--- src/rtl/hazard_tracker.sv ---
// hazard_tracker
//   Hazard and forwarding unit for the 5-stage pipeline. It keeps the E/M/W
//   copies of {ra1, ra2, wa, res, tnew}. From those and the D-stage operand
//   info it produces the stall request and every forwarding mux select.
//
// Ports
//   clk, rst            clock (posedge); synchronous active-high reset
//   ra1D, ra2D, waD     D-stage source and destination registers
//   resD                result source: 0 NW, 1 ALU, 2 DM, 3 PC, 4 MD, 5-7 NW
//   tuse1D, tuse2D      cycles until rs/rt is consumed (3 = not used)
//   md_startD, md_accD  mult/div start code, HI/LO access by the D instr
//   stall               freeze PC and D, bubble into E
//   md_busy             mult/div unit busy
//   fwd1D, fwd2D        D select: 0 regfile, 1 E, 2 M, 3 W
//   fwd1E, fwd2E        E select: 0 pipe reg, 2 M, 3 W
//   fwd2M               M store-data select: 0 pipe reg, 1 W
//
// Build option: define HAZARD_MD_EN to track mult/div busy time. Without it,
//   md_startD and md_accD are ignored and md_busy is tied low.
module hazard_tracker #(
  parameter int unsigned MULT_CYCLES = 5,
  parameter int unsigned DIV_CYCLES  = 10
) (
  input  logic       clk,
  input  logic       rst,
  input  logic [4:0] ra1D,
  input  logic [4:0] ra2D,
  input  logic [4:0] waD,
  input  logic [2:0] resD,
  input  logic [1:0] tuse1D,
  input  logic [1:0] tuse2D,
  input  logic [1:0] md_startD,
  input  logic       md_accD,
  output logic       stall,
  output logic       md_busy,
  output logic [1:0] fwd1D,
  output logic [1:0] fwd2D,
  output logic [1:0] fwd1E,
  output logic [1:0] fwd2E,
  output logic       fwd2M
);

  typedef struct packed {
    logic [4:0] ra1;
    logic [4:0] ra2;
    logic [4:0] wa;
    logic [2:0] res;
    logic [1:0] tnew;
    logic [1:0] md_start;
  } entry_t;

  localparam entry_t BUBBLE = '0;

  entry_t r_e, r_m, r_w;
  entry_t w_d;
  logic   w_stall1, w_stall2, w_md_stall;

  function automatic logic writes(input entry_t e, input logic [4:0] r);
    return (e.wa == r) && (r != 5'd0) && (e.res != 3'd0) && (e.res <= 3'd4);
  endfunction

  function automatic logic [1:0] tnew_of(input logic [2:0] res);
    case (res)
      3'd1:    return 2'd1;
      3'd2:    return 2'd2;
      3'd4:    return 2'd1;
      default: return 2'd0;
    endcase
  endfunction

  function automatic entry_t age(input entry_t e);
    entry_t a;
    a = e;
    if (a.tnew != 2'd0) a.tnew = a.tnew - 2'd1;
    return a;
  endfunction

  function automatic logic src_stall(input entry_t e, input entry_t m,
                                     input logic [4:0] ra, input logic [1:0] tuse);
    return (ra != 5'd0) && (tuse != 2'd3) &&
           ((writes(e, ra) && (e.tnew > tuse)) || (writes(m, ra) && (m.tnew > tuse)));
  endfunction

  // Nearest writer decides; a writer whose value is not ready yet blocks
  // older stages instead of letting a stale value through.
  function automatic logic [1:0] fwd_d(input entry_t e, input entry_t m, input entry_t w,
                                       input logic [4:0] ra, input logic blocked);
    if (blocked)              return 2'd0;
    else if (writes(e, ra))   return (e.tnew == 2'd0) ? 2'd1 : 2'd0;
    else if (writes(m, ra))   return (m.tnew == 2'd0) ? 2'd2 : 2'd0;
    else if (writes(w, ra))   return 2'd3;
    else                      return 2'd0;
  endfunction

  function automatic logic [1:0] fwd_e(input entry_t m, input entry_t w, input logic [4:0] ra);
    if (writes(m, ra))        return (m.tnew == 2'd0) ? 2'd2 : 2'd0;
    else if (writes(w, ra))   return 2'd3;
    else                      return 2'd0;
  endfunction

  always_comb begin
    w_d          = BUBBLE;
    w_d.ra1      = ra1D;
    w_d.ra2      = ra2D;
    w_d.wa       = waD;
    w_d.res      = resD;
    w_d.tnew     = tnew_of(resD);
`ifdef HAZARD_MD_EN
    w_d.md_start = (md_startD == 2'b11) ? 2'b00 : md_startD;
`endif
  end

`ifdef HAZARD_MD_EN
  logic [3:0] r_md_cnt;

  always_ff @(posedge clk) begin
    if (rst)                        r_md_cnt <= 4'd0;
    else if (r_e.md_start == 2'b01) r_md_cnt <= 4'(MULT_CYCLES);
    else if (r_e.md_start == 2'b10) r_md_cnt <= 4'(DIV_CYCLES);
    else if (r_md_cnt != 4'd0)      r_md_cnt <= r_md_cnt - 4'd1;
  end

  assign md_busy    = (r_md_cnt != 4'd0) || (r_e.md_start != 2'b00);
  assign w_md_stall = md_busy && (md_accD || (md_startD != 2'b00));
`else
  logic w_md_unused;
  assign w_md_unused = ^{md_startD, md_accD};
  assign md_busy     = 1'b0;
  assign w_md_stall  = 1'b0;
`endif

  assign w_stall1 = src_stall(r_e, r_m, ra1D, tuse1D);
  assign w_stall2 = src_stall(r_e, r_m, ra2D, tuse2D);
  assign stall    = w_stall1 || w_stall2 || w_md_stall;

  assign fwd1D = fwd_d(r_e, r_m, r_w, ra1D, w_stall1);
  assign fwd2D = fwd_d(r_e, r_m, r_w, ra2D, w_stall2);
  assign fwd1E = fwd_e(r_m, r_w, r_e.ra1);
  assign fwd2E = fwd_e(r_m, r_w, r_e.ra2);
  assign fwd2M = writes(r_w, r_m.ra2);

  always_ff @(posedge clk) begin
    if (rst) begin
      r_e <= BUBBLE;
      r_m <= BUBBLE;
      r_w <= BUBBLE;
    end else begin
      r_w <= age(r_m);
      r_m <= age(r_e);
      r_e <= stall ? BUBBLE : w_d;
    end
  end

endmodule

--- config.mk ---
export PLATFORM = asap7
export DESIGN_NAME = hazard_tracker
export DESIGN_NICKNAME = d
export VERILOG_FILES = /design/src/rtl/hazard_tracker.sv
export SDC_FILE = /design/constraint.sdc
export NUM_CORES = 1
export LEC_CHECK = 0
export BUFFER_PORTS_ARGS = -buffer_cell BUFx4_ASAP7_75t_R
export CORE_ASPECT_RATIO = 0.7
export CORE_MARGIN = 2
export CORE_UTILIZATION = 58
export CORNER = TC
export DETAILED_ROUTE_END_ITERATION = 10
export PLACE_DENSITY_LB_ADDON = 0.08
export SLEW_MARGIN = 20
export SYNTH_ARGS = -nofsm -noshare
export SYNTH_HDL_FRONTEND = slang
export SYNTH_SLANG_ARGS = --single-unit
--- constraint.sdc ---
# times in ps, capacitances in fF
create_clock -name clk -period 390 [get_ports clk]
set_input_delay 58.5 -clock clk [delete_from_list [all_inputs] [get_ports clk]]
set_output_delay 58.5 -clock clk [all_outputs]
set_load 1 [all_outputs]
==> reports/results.ini, run 1 <==
[status]
status = complete, no violations

[die]
start_util_pct = 60.00
rows = 24
ioPinCount = 38
die-height_um = 10.66
core_um2 = 61.24
die-area_um2 = 144.0
fp.dieW_um = 13.51

[layout]
n_antenna_cell = 0
fin_cells = 330
nNetsFinal = 308
final_area_um2 = 42.18
fillers = 301
drive_gt1_share_pct = 52.48
area_delta_synth_final_pct = 14.80

[clock_network]
clock_latency_ps = 54
clkSinkCount = 43
root_buffer = BUFx2
cts_max_path_buffers = 2
clk_pin_slew_ps = 38
htreeDepth = 2
hold_buffers = 0
cts_tree = built
numCtsBuffers = 5

[setup_path]
cpMaxStageDelayCell = DFFHQNx2
max_stage_delay_ps = 71
cp_cell_sequence = BUFx6f, XOR2x2, OR3x1, OR5x1, AND5x1, AO21x1, BUFx4f
crit_path_end_kind = output pin
cp_data_required_time_ps = 332
start_kind = register
cp_max_fo = 4
path_class = register to output pin
cp.arrival_ps = 326

[timing]
worstMarginPinSlew_ps = 90.24
rsz0062_at_grt = yes
min_period_over_period_pct = 98.67
maxSlewViolCount = 0
max_freq_mhz = 2599
hold_viol_final = 0
setup-tns-final_ps = 0
finalSetupViolations = 0
slew_headroom_pct = 71.80
fin_ws_ps = 5.196
whs_ps = 23.24
period_needed_ps = 384.8
fin_skew_ps = 4.587

[grt]
grt_pass1_wl_um = 999
grt_max_degree = 24
top_usage_layer = M2
grt_overflow = 0
use_m2_pct = 12.17
grt.m4_usage_pct = 2.098
grt_use_total_pct = 5.482
use_m3_pct = 10.54
grt_pass1_vias = 2013

[yosys]
synth_cell_type_count = 37
postSynthAreaPerCell_um2 = 0.1512
ys_seq_area_share_pct = 34.13
syn-num-nets = 270
synth_commonest_cells = DFFHQNx1, NOR2x1, XNOR2x2, XOR2x2, AND2x4
yosys.area.top_type_share_pct = 34.13
synthCells = 243
synthArstFlopShare_pct = 0
synth_most_common_cell = DFFHQNx1
synthTopCellsByArea = DFFHQNx1, XNOR2x2, XOR2x2, AND2x4, NOR2x1
synth_top_cell_by_area = DFFHQNx1
ys_seq_elements = 43
synthFlopType = DFFHQNx1
syn_area_um2 = 36.74
ys_warn_count = 1

[power]
max-vdd-ir-drop_mv = 2.156
p_leak_uw = 0.03845
power_density_nw_per_um2 = 6836

[placed_design]
place_inst = 311
dpl.hpwl_um = 497
port_buffers = 33
placed_area_um2 = 39.86
place_congestion = 0.5535
dp_slack_ps = 42.21

[routing]
drt_iter0_drc = 39
drc = 0
viasPerCell = 6.573
wire_per_inst_um = 1.958
num_vias = 2169
drtAntennaViolNets = 0
dr.pass1.iters = 3
wl_um = 646

[flow_run]
maxCapViolCount = 0

[min_path]
hold_class = primary input to register

[area by class of cell]
class	count	area [um2]	share of cell area, %
multi-input combinational	177	22.09	52.37
timing repair buffer	45	4.709	11.16
tie	1	0.04374	0.1037
tap	48	1.400	3.318
clock buffer	8	0.9769	2.316
inverter	8	0.3499	0.8296
sequential	43	12.61	29.90
[routing by layer]
layer,routed length (um),vias to the layer above,share of wire (%)
M1,-,881,-
M2,249,1149,39
M3,308,115,48
M4,61,24,9.4
M5,26,0,4.0
M6,0,0,0
M7,0,-,0
[power breakdown]
part	switching, uW	internal [uW]	total [uW]
Clock	41.1	45.2	86.3
Combinational	22.4	38.6	61.0
Sequential	7.16	134	141
Total	70.6	218	288
[worst max-delay path, delay by kind of cell (launching register included)]
kind	cells	cell delay, ps
buf+inv	2	43
compound gates	1	24
flops	1	71
simple gates	3	106
xor+xnor	1	26
[cells by family (layout without fill, tap and decap cells)]
group                    after synthesis  count (layout)  share of synthesized area (%)
AO/OA/AOI/OAI                         18              18                          6.071
XOR/XNOR                              54              54                          23.69
adder cells (fa/ha/maj)                1               1                         0.3571
buffers and inverters                 22              61                          5.675
flip-flops                            43              43                          34.13
other                                  1               1                         0.1190
AND/OR/NAND/NOR                      104             104                          29.96
[registers in the layout (all words and copies together), names as in the netlist]
name,count
r_e,20
r_m,15
r_w,8
[worst paths after layout]
check,startpoint,slack (ps),end,cells past startpoint
worst max-delay path,r_m[10]$_SDFF_PP0_,5,fwd2E[1],7
worst max register to register,r_m[8]$_SDFF_PP0_,57,r_e[16]$_SDFF_PP0_,7
worst min register to register,r_e[5]$_SDFF_PP0_,52,r_m[5]$_SDFF_PP0_,1
worst min-delay path,resD[1],23,r_e[3]$_SDFF_PP0_,2
[per-stage QoR]
step                      power, uW  util (%)
after global placement        204.2     65.10
after detailed placement      204.8     65.10
after global routing          294.9     68.88
after CTS                     287.0     67.71
after floorplan               193.3         -
final                         288.3     68.88
[layout by cell type (no fill, tap or decap), types with 3 or more instances in the layout]
| cell | Yosys | layout |
|---|---|---|
| OA21x2 | 6 | 6 |
| XNOR2x2 | 28 | 28 |
| OR5x1 | 3 | 3 |
| INVx1 | 8 | 8 |
| NOR2x1 | 29 | 29 |
| XNOR2x1 | 3 | 3 |
| AND5x1 | 5 | 5 |
| DFFHQNx2 | 0 | 5 |
| AO21x1 | 3 | 3 |
| BUFx2 | 7 | 5 |
| AND2x2 | 3 | 3 |
| OR4x1 | 7 | 7 |
| XOR2x2 | 23 | 23 |
| DFFHQNx1 | 43 | 38 |
| AND2x4 | 18 | 18 |
| NAND2x1 | 7 | 7 |
| AND3x1 | 6 | 6 |
| OR3x1 | 12 | 12 |
| BUFx4 | 0 | 29 |
| BUFx6f | 4 | 5 |
| BUFx10 | 0 | 3 |
| BUFx3 | 0 | 9 |
| AND4x1 | 5 | 5 |
[what timing repair did]
action                     CTS  global route
resized for setup            5             7
setup endpoints to repair    2             6
pin swaps                    0            13
setup buffers                5             6
(Power assumes the default switching activity.)
==> inputs of run 2 (changes only) <==
--- a/config.mk
+++ b/config.mk
@@ -5,10 +5,11 @@
 export SDC_FILE = /design/constraint.sdc
 export NUM_CORES = 1
 export LEC_CHECK = 0
+export ABC_AREA = 1
 export BUFFER_PORTS_ARGS = -buffer_cell BUFx4_ASAP7_75t_R
 export CORE_ASPECT_RATIO = 0.7
 export CORE_MARGIN = 2
-export CORE_UTILIZATION = 58
+export CORE_UTILIZATION = 59
 export CORNER = TC
 export DETAILED_ROUTE_END_ITERATION = 10
 export PLACE_DENSITY_LB_ADDON = 0.08
==> run 2 against run 1 <==
Against the previous run:
- hold slack worse by 3.4 ps
- largest cell class unchanged
- core utilization is 2.0 points higher
- routed wire length is 6.3% higher
- maximum frequency is 2.0% higher
- count of clock-buffer cells in the layout is 2 lower
- critical path depth is 1 higher
- highest routed layer unchanged
==> reports/results.ini, run 2 <==
[status]
status = complete, no violations

[grt]
grt_pass1_vias = 2133  ; +6.0%
grt_max_degree = 23  ; -4.2%
grt_overflow = 0  ; unchanged
grt_pass1_wl_mm = 1.085  ; +8.6%
grt_use_total_pct = 5.795  ; +0.31 points

[timing]
period_needed_ps = 377.4  ; -7.440 ps
maxSlewViolCount = 0  ; unchanged
setup-tns-final_ps = 0  ; unchanged
slew_headroom_pct = 73.83  ; +2.0 points
hold_viol_final = 0  ; unchanged
finalSetupViolations = 0  ; unchanged
max_freq_mhz = 2650  ; +2.0%
min_period_over_period_pct = 96.76  ; -1.9 points
fin_skew_ps = 6.976  ; +2.388 ps
worstMarginPinSlew_ps = 83.73  ; -6.511 ps

[power]
power_density_nw_per_um2 = 6656  ; -2.6%
max-vdd-ir-drop_mv = 2.052  ; -4.8%
fin_total_pwr_uw = 295.5  ; +2.5%
p_leak_uw = 0.03803  ; -1.1%

[layout]
area_delta_synth_final_pct = 13.20
nNetsFinal = 328  ; +6.5%
drive_gt1_share_pct = 47.68  ; -4.8 points
regMostFlops = r_e
mostFrequentLayoutCells = DFFHQNx1, NOR2x1, BUFx4
fin_cells = 350  ; +6.1%
largest_registers = r_e x20, r_m x15, r_w x8
n_antenna_cell = 0  ; unchanged
final_common_cell = DFFHQNx1
fin_util_pct = 70.88  ; +2.0 points
largest_reg_flops = 20  ; unchanged

[yosys]
synthSimpleGateAreaFrac_pct = 34.80  ; +4.8 points
synth_compound_area_share_pct = 4.907  ; -1.2 points
ys_seq_elements = 43  ; unchanged
synth_cell_type_count = 36  ; -2.7%
synth_adder_area_share_pct = 1.413  ; +1.1 points
syn_area_um2 = 39.22  ; +6.7%
synth_commonest_cells = DFFHQNx1, NOR2x1, XOR2x2, NAND2x1, XNOR2x2
synthCells = 268  ; +10%
synth_xor_area_share_pct = 20.93  ; -2.8 points
synth_most_common_cell = DFFHQNx1
synthArstFlopShare_pct = 0  ; unchanged
ys_seq_area_share_pct = 31.97  ; -2.2 points
syn-num-nets = 295  ; +9.3%
ys_warn_count = 1  ; unchanged
yosys.area.top_type_share_pct = 31.97  ; -2.2 points
synth_top_cell_by_area = DFFHQNx1
postSynthAreaPerCell_um2 = 0.1463  ; -3.2%
synthFlopType = DFFHQNx1
synthTopCellsByArea = DFFHQNx1, XOR2x2, XNOR2x2, NOR2x1, NAND2x1
synth_comb_area_leader = simple AND/OR/NAND/NOR gates

[routing]
wl_um = 687  ; +6.3%
num_vias = 2318  ; +6.9%
dr_wl_m3_um = 298  ; -3.2%
drt_iter0_drc = 54  ; +38%
viasPerCell = 6.623  ; +0.76%
top_layer = M5
wire_per_inst_um = 1.963  ; +0.27%
dr.pass1.iters = 2  ; -1
drc = 0  ; unchanged
routedLengthm2_um = 297  ; +19%
wl_m4_um = 67  ; +9.8%
drtAntennaViolNets = 0  ; unchanged

[placed_design]
port_buffers = 33  ; unchanged
place_inst = 336  ; +8.0%
dpl.hpwl_um = 551.2  ; +11%
place_congestion = 0.5460  ; -1.4%

[clock_network]
cts_tree = built
clkSinkCount = 43  ; unchanged
clock_latency_ps = 57  ; +3 ps
htreeDepth = 2  ; unchanged
hold_buffers = 0  ; unchanged
clk_pin_slew_ps = 45  ; +7 ps
numCtsBuffers = 5  ; unchanged
root_buffer = BUFx2
cts_max_path_buffers = 2  ; unchanged

[setup_path]
cp_max_fo = 5  ; +1
cp.arrival_ps = 319  ; -7 ps
start_kind = register
path_class = register to output pin
crit_path_end_kind = output pin
cp_data_required_time_ps = 332  ; about the same
reg2reg_depth = 10  ; +3

[die]
die-height_um = 10.82  ; +1.5%
ioPinCount = 38  ; unchanged
start_util_pct = 62.62  ; +2.6 points
die-area_um2 = 148.7  ; +3.3%
fp.dieW_um = 13.74  ; +1.7%
rows = 24  ; unchanged
core_um2 = 62.64  ; +2.3%

[min_path]
worstHoldPathCells = 2  ; unchanged
hold_class = primary input to register

[flow_run]
maxCapViolCount = 0  ; unchanged

-- run 2: changes by cell type after synthesis, sizes merged, moves of 5 or more --
cell	delta
XOR2	+6
AND2	-6
NAND2	+14
NAND3	+7
OR4	-5
AND4	-5
OR3	-5
INV	+12
XNOR2	-9
NOR2	+12
NOR3	+5
-- run 2: kinds of logic (layout without fill, tap and decap cells) --
family | after synthesis | in the layout
buffers and inverters | 33 | 67
AO/OA/AOI/OAI | 16 | 16
other | 1 | 1
flip-flops | 43 | 43
XOR/XNOR | 51 | 51
AND/OR/NAND/NOR | 120 | 120
adder cells (fa/ha/maj) | 4 | 4
-- run 2: layer usage --
layer	vias up	track usage, %
M7	-	0
M3	132	10.71
M1	903	-
M6	0	0
M2	1261	13.09
M5	0	1.708
M4	22	2.634
-- run 2: path summary, 6_finish.rpt --
| path | start | end | slack (ps) |
|---|---|---|---|
| worst max-delay path | r_m[11]$_SDFF_PP0_ | fwd1D[0] | 13 |
| worst min-delay path | waD[0] | r_e[7]$_SDFF_PP0_ | 20 |
| worst max register to register | r_m[5]$_SDFF_PP0_ | r_e[13]$_SDFF_PP0_ | 83 |
| worst min register to register | r_e[6]$_SDFF_PP0_ | r_m[6]$_SDFF_PP0_ | 53 |
-- run 2: what timing repair did --
| item | CTS | global route |
|---|---|---|
| setup endpoints to repair | 2 | 4 |
| setup buffers | 4 | 2 |
| gates resized for setup | 0 | 4 |
| pin swaps | 0 | 2 |
-- run 2: area by class of cell --
type | instances | area [um2]
tie cells | 1 | 0.04374
fillers | 336 | 18.24
clock inverters | 2 | 0.3937
well taps | 48 | 1.400
inverters | 20 | 0.9331
multi-input cells | 191 | 24.33
clock buffers | 6 | 0.8019
flip-flops and latches | 43 | 12.60
repair buffers | 39 | 3.893
-- run 2: critical path, cell delays in order, from the launching register on --
cell and delay, ps:
DFFHQNx2 83, XNOR2x2 44, NOR2x1 16, NAND2x2 15, OR2x2 26, NAND2x1 16
OA21x2 25, NOR2x1 10, BUFx4 26
-- run 2: metrics by stage --
stage	cell area, um2	hold WS, ps	setup slack (ps)
2_1_floorplan	39.22	53.10	105.1
3_3_place_gp	42.62	55.41	62.11
3_5_place_dp	42.62	54.59	60.07
4_1_cts	44.16	19.27	0.1722
5_1_grt	44.40	16.06	-0.8496
6_report	44.40	19.86	12.64
-- run 2: where the power goes --
part           internal [uW]  switching (uW)
registers                134            7.62
clock network           41.5            47.1
logic                   36.8            28.6
==> inputs of run 3 (changes only) <==
--- a/config.mk
+++ b/config.mk
@@ -6,12 +6,13 @@
 export NUM_CORES = 1
 export LEC_CHECK = 0
 export ABC_AREA = 1
-export BUFFER_PORTS_ARGS = -buffer_cell BUFx4_ASAP7_75t_R
 export CORE_ASPECT_RATIO = 0.7
 export CORE_MARGIN = 2
-export CORE_UTILIZATION = 59
+export CORE_UTILIZATION = 60
 export CORNER = TC
 export DETAILED_ROUTE_END_ITERATION = 10
+export DONT_BUFFER_PORTS = 1
+export GPL_ROUTABILITY_DRIVEN = 0
 export PLACE_DENSITY_LB_ADDON = 0.08
 export SLEW_MARGIN = 20
 export SYNTH_ARGS = -nofsm -noshare
==> run 3 against run 2 <==
Against the previous run:
- power decreased by 3.0%
- setup slack improved by 4.0 ps
- non-clock buffer count decreased by 24
- via count decreased by 8.3%
- critical endpoint is now fwd2E[0]
==> reports/results.ini, run 3 (synthesis gave the netlist of run 2 again) <==
[timing]
setup-tns-final_ps = 0  ; unchanged
rsz0062_at_grt = no
hold_viol_final = 0  ; unchanged
worstMarginPinSlew_ps = 123.5  ; +39.76 ps
period_needed_ps = 373.3  ; -4.031 ps
whs_ps = 1.605  ; -18.26 ps
max_freq_mhz = 2679  ; +1.1%
slew_headroom_pct = 61.41  ; -12 points
min_period_over_period_pct = 95.73  ; -1.0 points
fin_skew_ps = 5.851  ; -1.125 ps
finalSetupViolations = 0  ; unchanged
maxSlewViolCount = 0  ; unchanged

[layout]
area_delta_synth_final_pct = 5.911
nNetsFinal = 304  ; -7.3%
regMostFlops = r_e
final_area_um2 = 41.54  ; -6.4%
final_common_cell = DFFHQNx1
drive_gt1_share_pct = 41.73  ; -6.0 points
largest_registers = r_e x20, r_m x15, r_w x8
n_antenna_cell = 0  ; unchanged
mostFrequentLayoutCells = DFFHQNx1, NOR2x1, XOR2x2
largest_reg_flops = 20  ; unchanged
fillers = 303  ; -9.8%

[die]
core_um2 = 61.94  ; -1.1%
start_util_pct = 63.32  ; +0.71 points
ioPinCount = 38  ; unchanged
die-area_um2 = 147.1  ; -1.1%
die-height_um = 10.76  ; -0.53%
fp.dieW_um = 13.66  ; -0.59%
rows = 24  ; unchanged

[routing]
drt_iter0_drc = 21  ; -61%
viasPerCell = 6.521  ; -1.5%
dr.pass1.iters = 4  ; +2
num_vias = 2126  ; -8.3%
drc = 0  ; unchanged
wl_um = 680  ; -1.0%
wire_per_inst_um = 2.086  ; +6.3%
drtAntennaViolNets = 0  ; unchanged

[setup_path]
cp_max_fo = 3  ; -2
cp.arrival_ps = 315  ; -4 ps
cp_data_required_time_ps = 332  ; about the same
path_class = register to output pin
crit_path_end_kind = output pin
start_kind = register

[min_path]
hold_class = primary input to register

[placed_design]
dpl.hpwl_um = 526.8  ; -4.4%
placed_area_um2 = 39.25  ; -7.9%
port_buffers = 0  ; -100%

[power]
seqPwrFrac_pct = 49.3  ; +1.5 points
intPower_uw = 206.5  ; -2.6%
power.share.combinational_pct = 19.2  ; -3.0 points
p_sw_share_pct = 27.95  ; -0.28 points
p_leak_uw = 0.03296  ; -13%
max-vdd-ir-drop_mv = 2.393  ; +17%
power_density_nw_per_um2 = 6902  ; +3.7%
clockPowerShare_pct = 31.5  ; +1.5 points
switchingPower_uw = 80.13  ; -3.9%

[clock_network]
cts_max_path_buffers = 2  ; unchanged
clkSinkCount = 43  ; unchanged
numCtsBuffers = 5  ; unchanged
htreeDepth = 2  ; unchanged
clk_pin_slew_ps = 46  ; about the same
cts_tree = built
clock_latency_ps = 57  ; about the same
root_buffer = BUFx2

[grt]
grt_max_degree = 22  ; -4.3%
grt_overflow = 0  ; unchanged
grt_use_total_pct = 5.772  ; -0.022 points
grt_pass1_vias = 1978  ; -7.3%
grt_pass1_wl_mm = 1.036  ; -4.5%

[flow_run]
maxCapViolCount = 0  ; unchanged

[status]
status = complete, no violations

[run 3: cell types whose count changed in the layout (fill, tap and decap cells not counted), sizes merged]
cell | previous run | this run
BUF | 45 | 21
[run 3: cell type report]
| type | instances | area [um2] | share of cell area, % |
|---|---|---|---|
| Clock inverter | 2 | 0.3937 | 0.9477 |
| Multi-Input combinational cell | 191 | 24.33 | 58.58 |
| Sequential cell | 43 | 12.54 | 30.19 |
| Inverter | 20 | 0.9331 | 2.246 |
| Tie cell | 1 | 0.04374 | 0.1053 |
| Clock buffer | 6 | 0.8019 | 1.931 |
| Timing Repair Buffer | 15 | 1.094 | 2.633 |
| Tap cell | 48 | 1.400 | 3.370 |
[run 3: path summary, 6_finish.rpt]
check | start | end | slack (ps) | cells past startpoint
hold / removal | ra1D[0] | r_e[17]$_SDFF_PP0_ | 2 | 2
hold reg to reg | r_e[6]$_SDFF_PP0_ | r_m[6]$_SDFF_PP0_ | 54 | 1
setup / recovery | r_m[4]$_SDFF_PP0_ | fwd2E[0] | 17 | 8
setup reg to reg | r_m[9]$_SDFF_PP0_ | r_e[12]$_SDFF_PP0_ | 79 | 8
[run 3: through the flow]
stage / instances / worst slack, ps / util, % / power, uW
5_1_grt: 326 / 4.601 / 67.07 / 292.8
3_5_place_dp: 303 / 86.53 / 63.37 / 197.7
2_1_floorplan: 268 / 105.1 / - / 199.0
4_1_cts: 326 / 15.24 / 67.07 / 287.3
6_report: 326 / 16.67 / 67.07 / 286.7
3_3_place_gp: 303 / 86.83 / 63.37 / 197.3
[run 3: timing repair]
action	CTS	global route
hold buffers	15	0
setup buffers	0	0
resized for setup	0	0
endpoints found under the hold margin	35	0
[run 3: critical path, stage by stage (launching register included)]
cell      delay, ps
DFFHQNx1         73
NAND2x1          23
NAND2x1          17
NAND2x1          25
INVx1            18
OR4x1            40
OR3x1            29
INVx1            15
NOR2x1           15
[run 3: power by group through the flow]
stage	logic, uW	clock network (uW)	registers [uW]
after floorplan	54.5	0	145
after global placement	50.2	0	147
after detailed placement	50.6	0	147
after CTS	55.4	90.6	141
after global routing	57.2	93.7	142
final	55.1	90.2	141
[run 3: per-layer routing]
metal,global-route usage (%),wire [um]
M5,1.509,30
M3,9.409,268
M4,2.415,78
M6,0,0
M2,14.91,303
M7,0,0
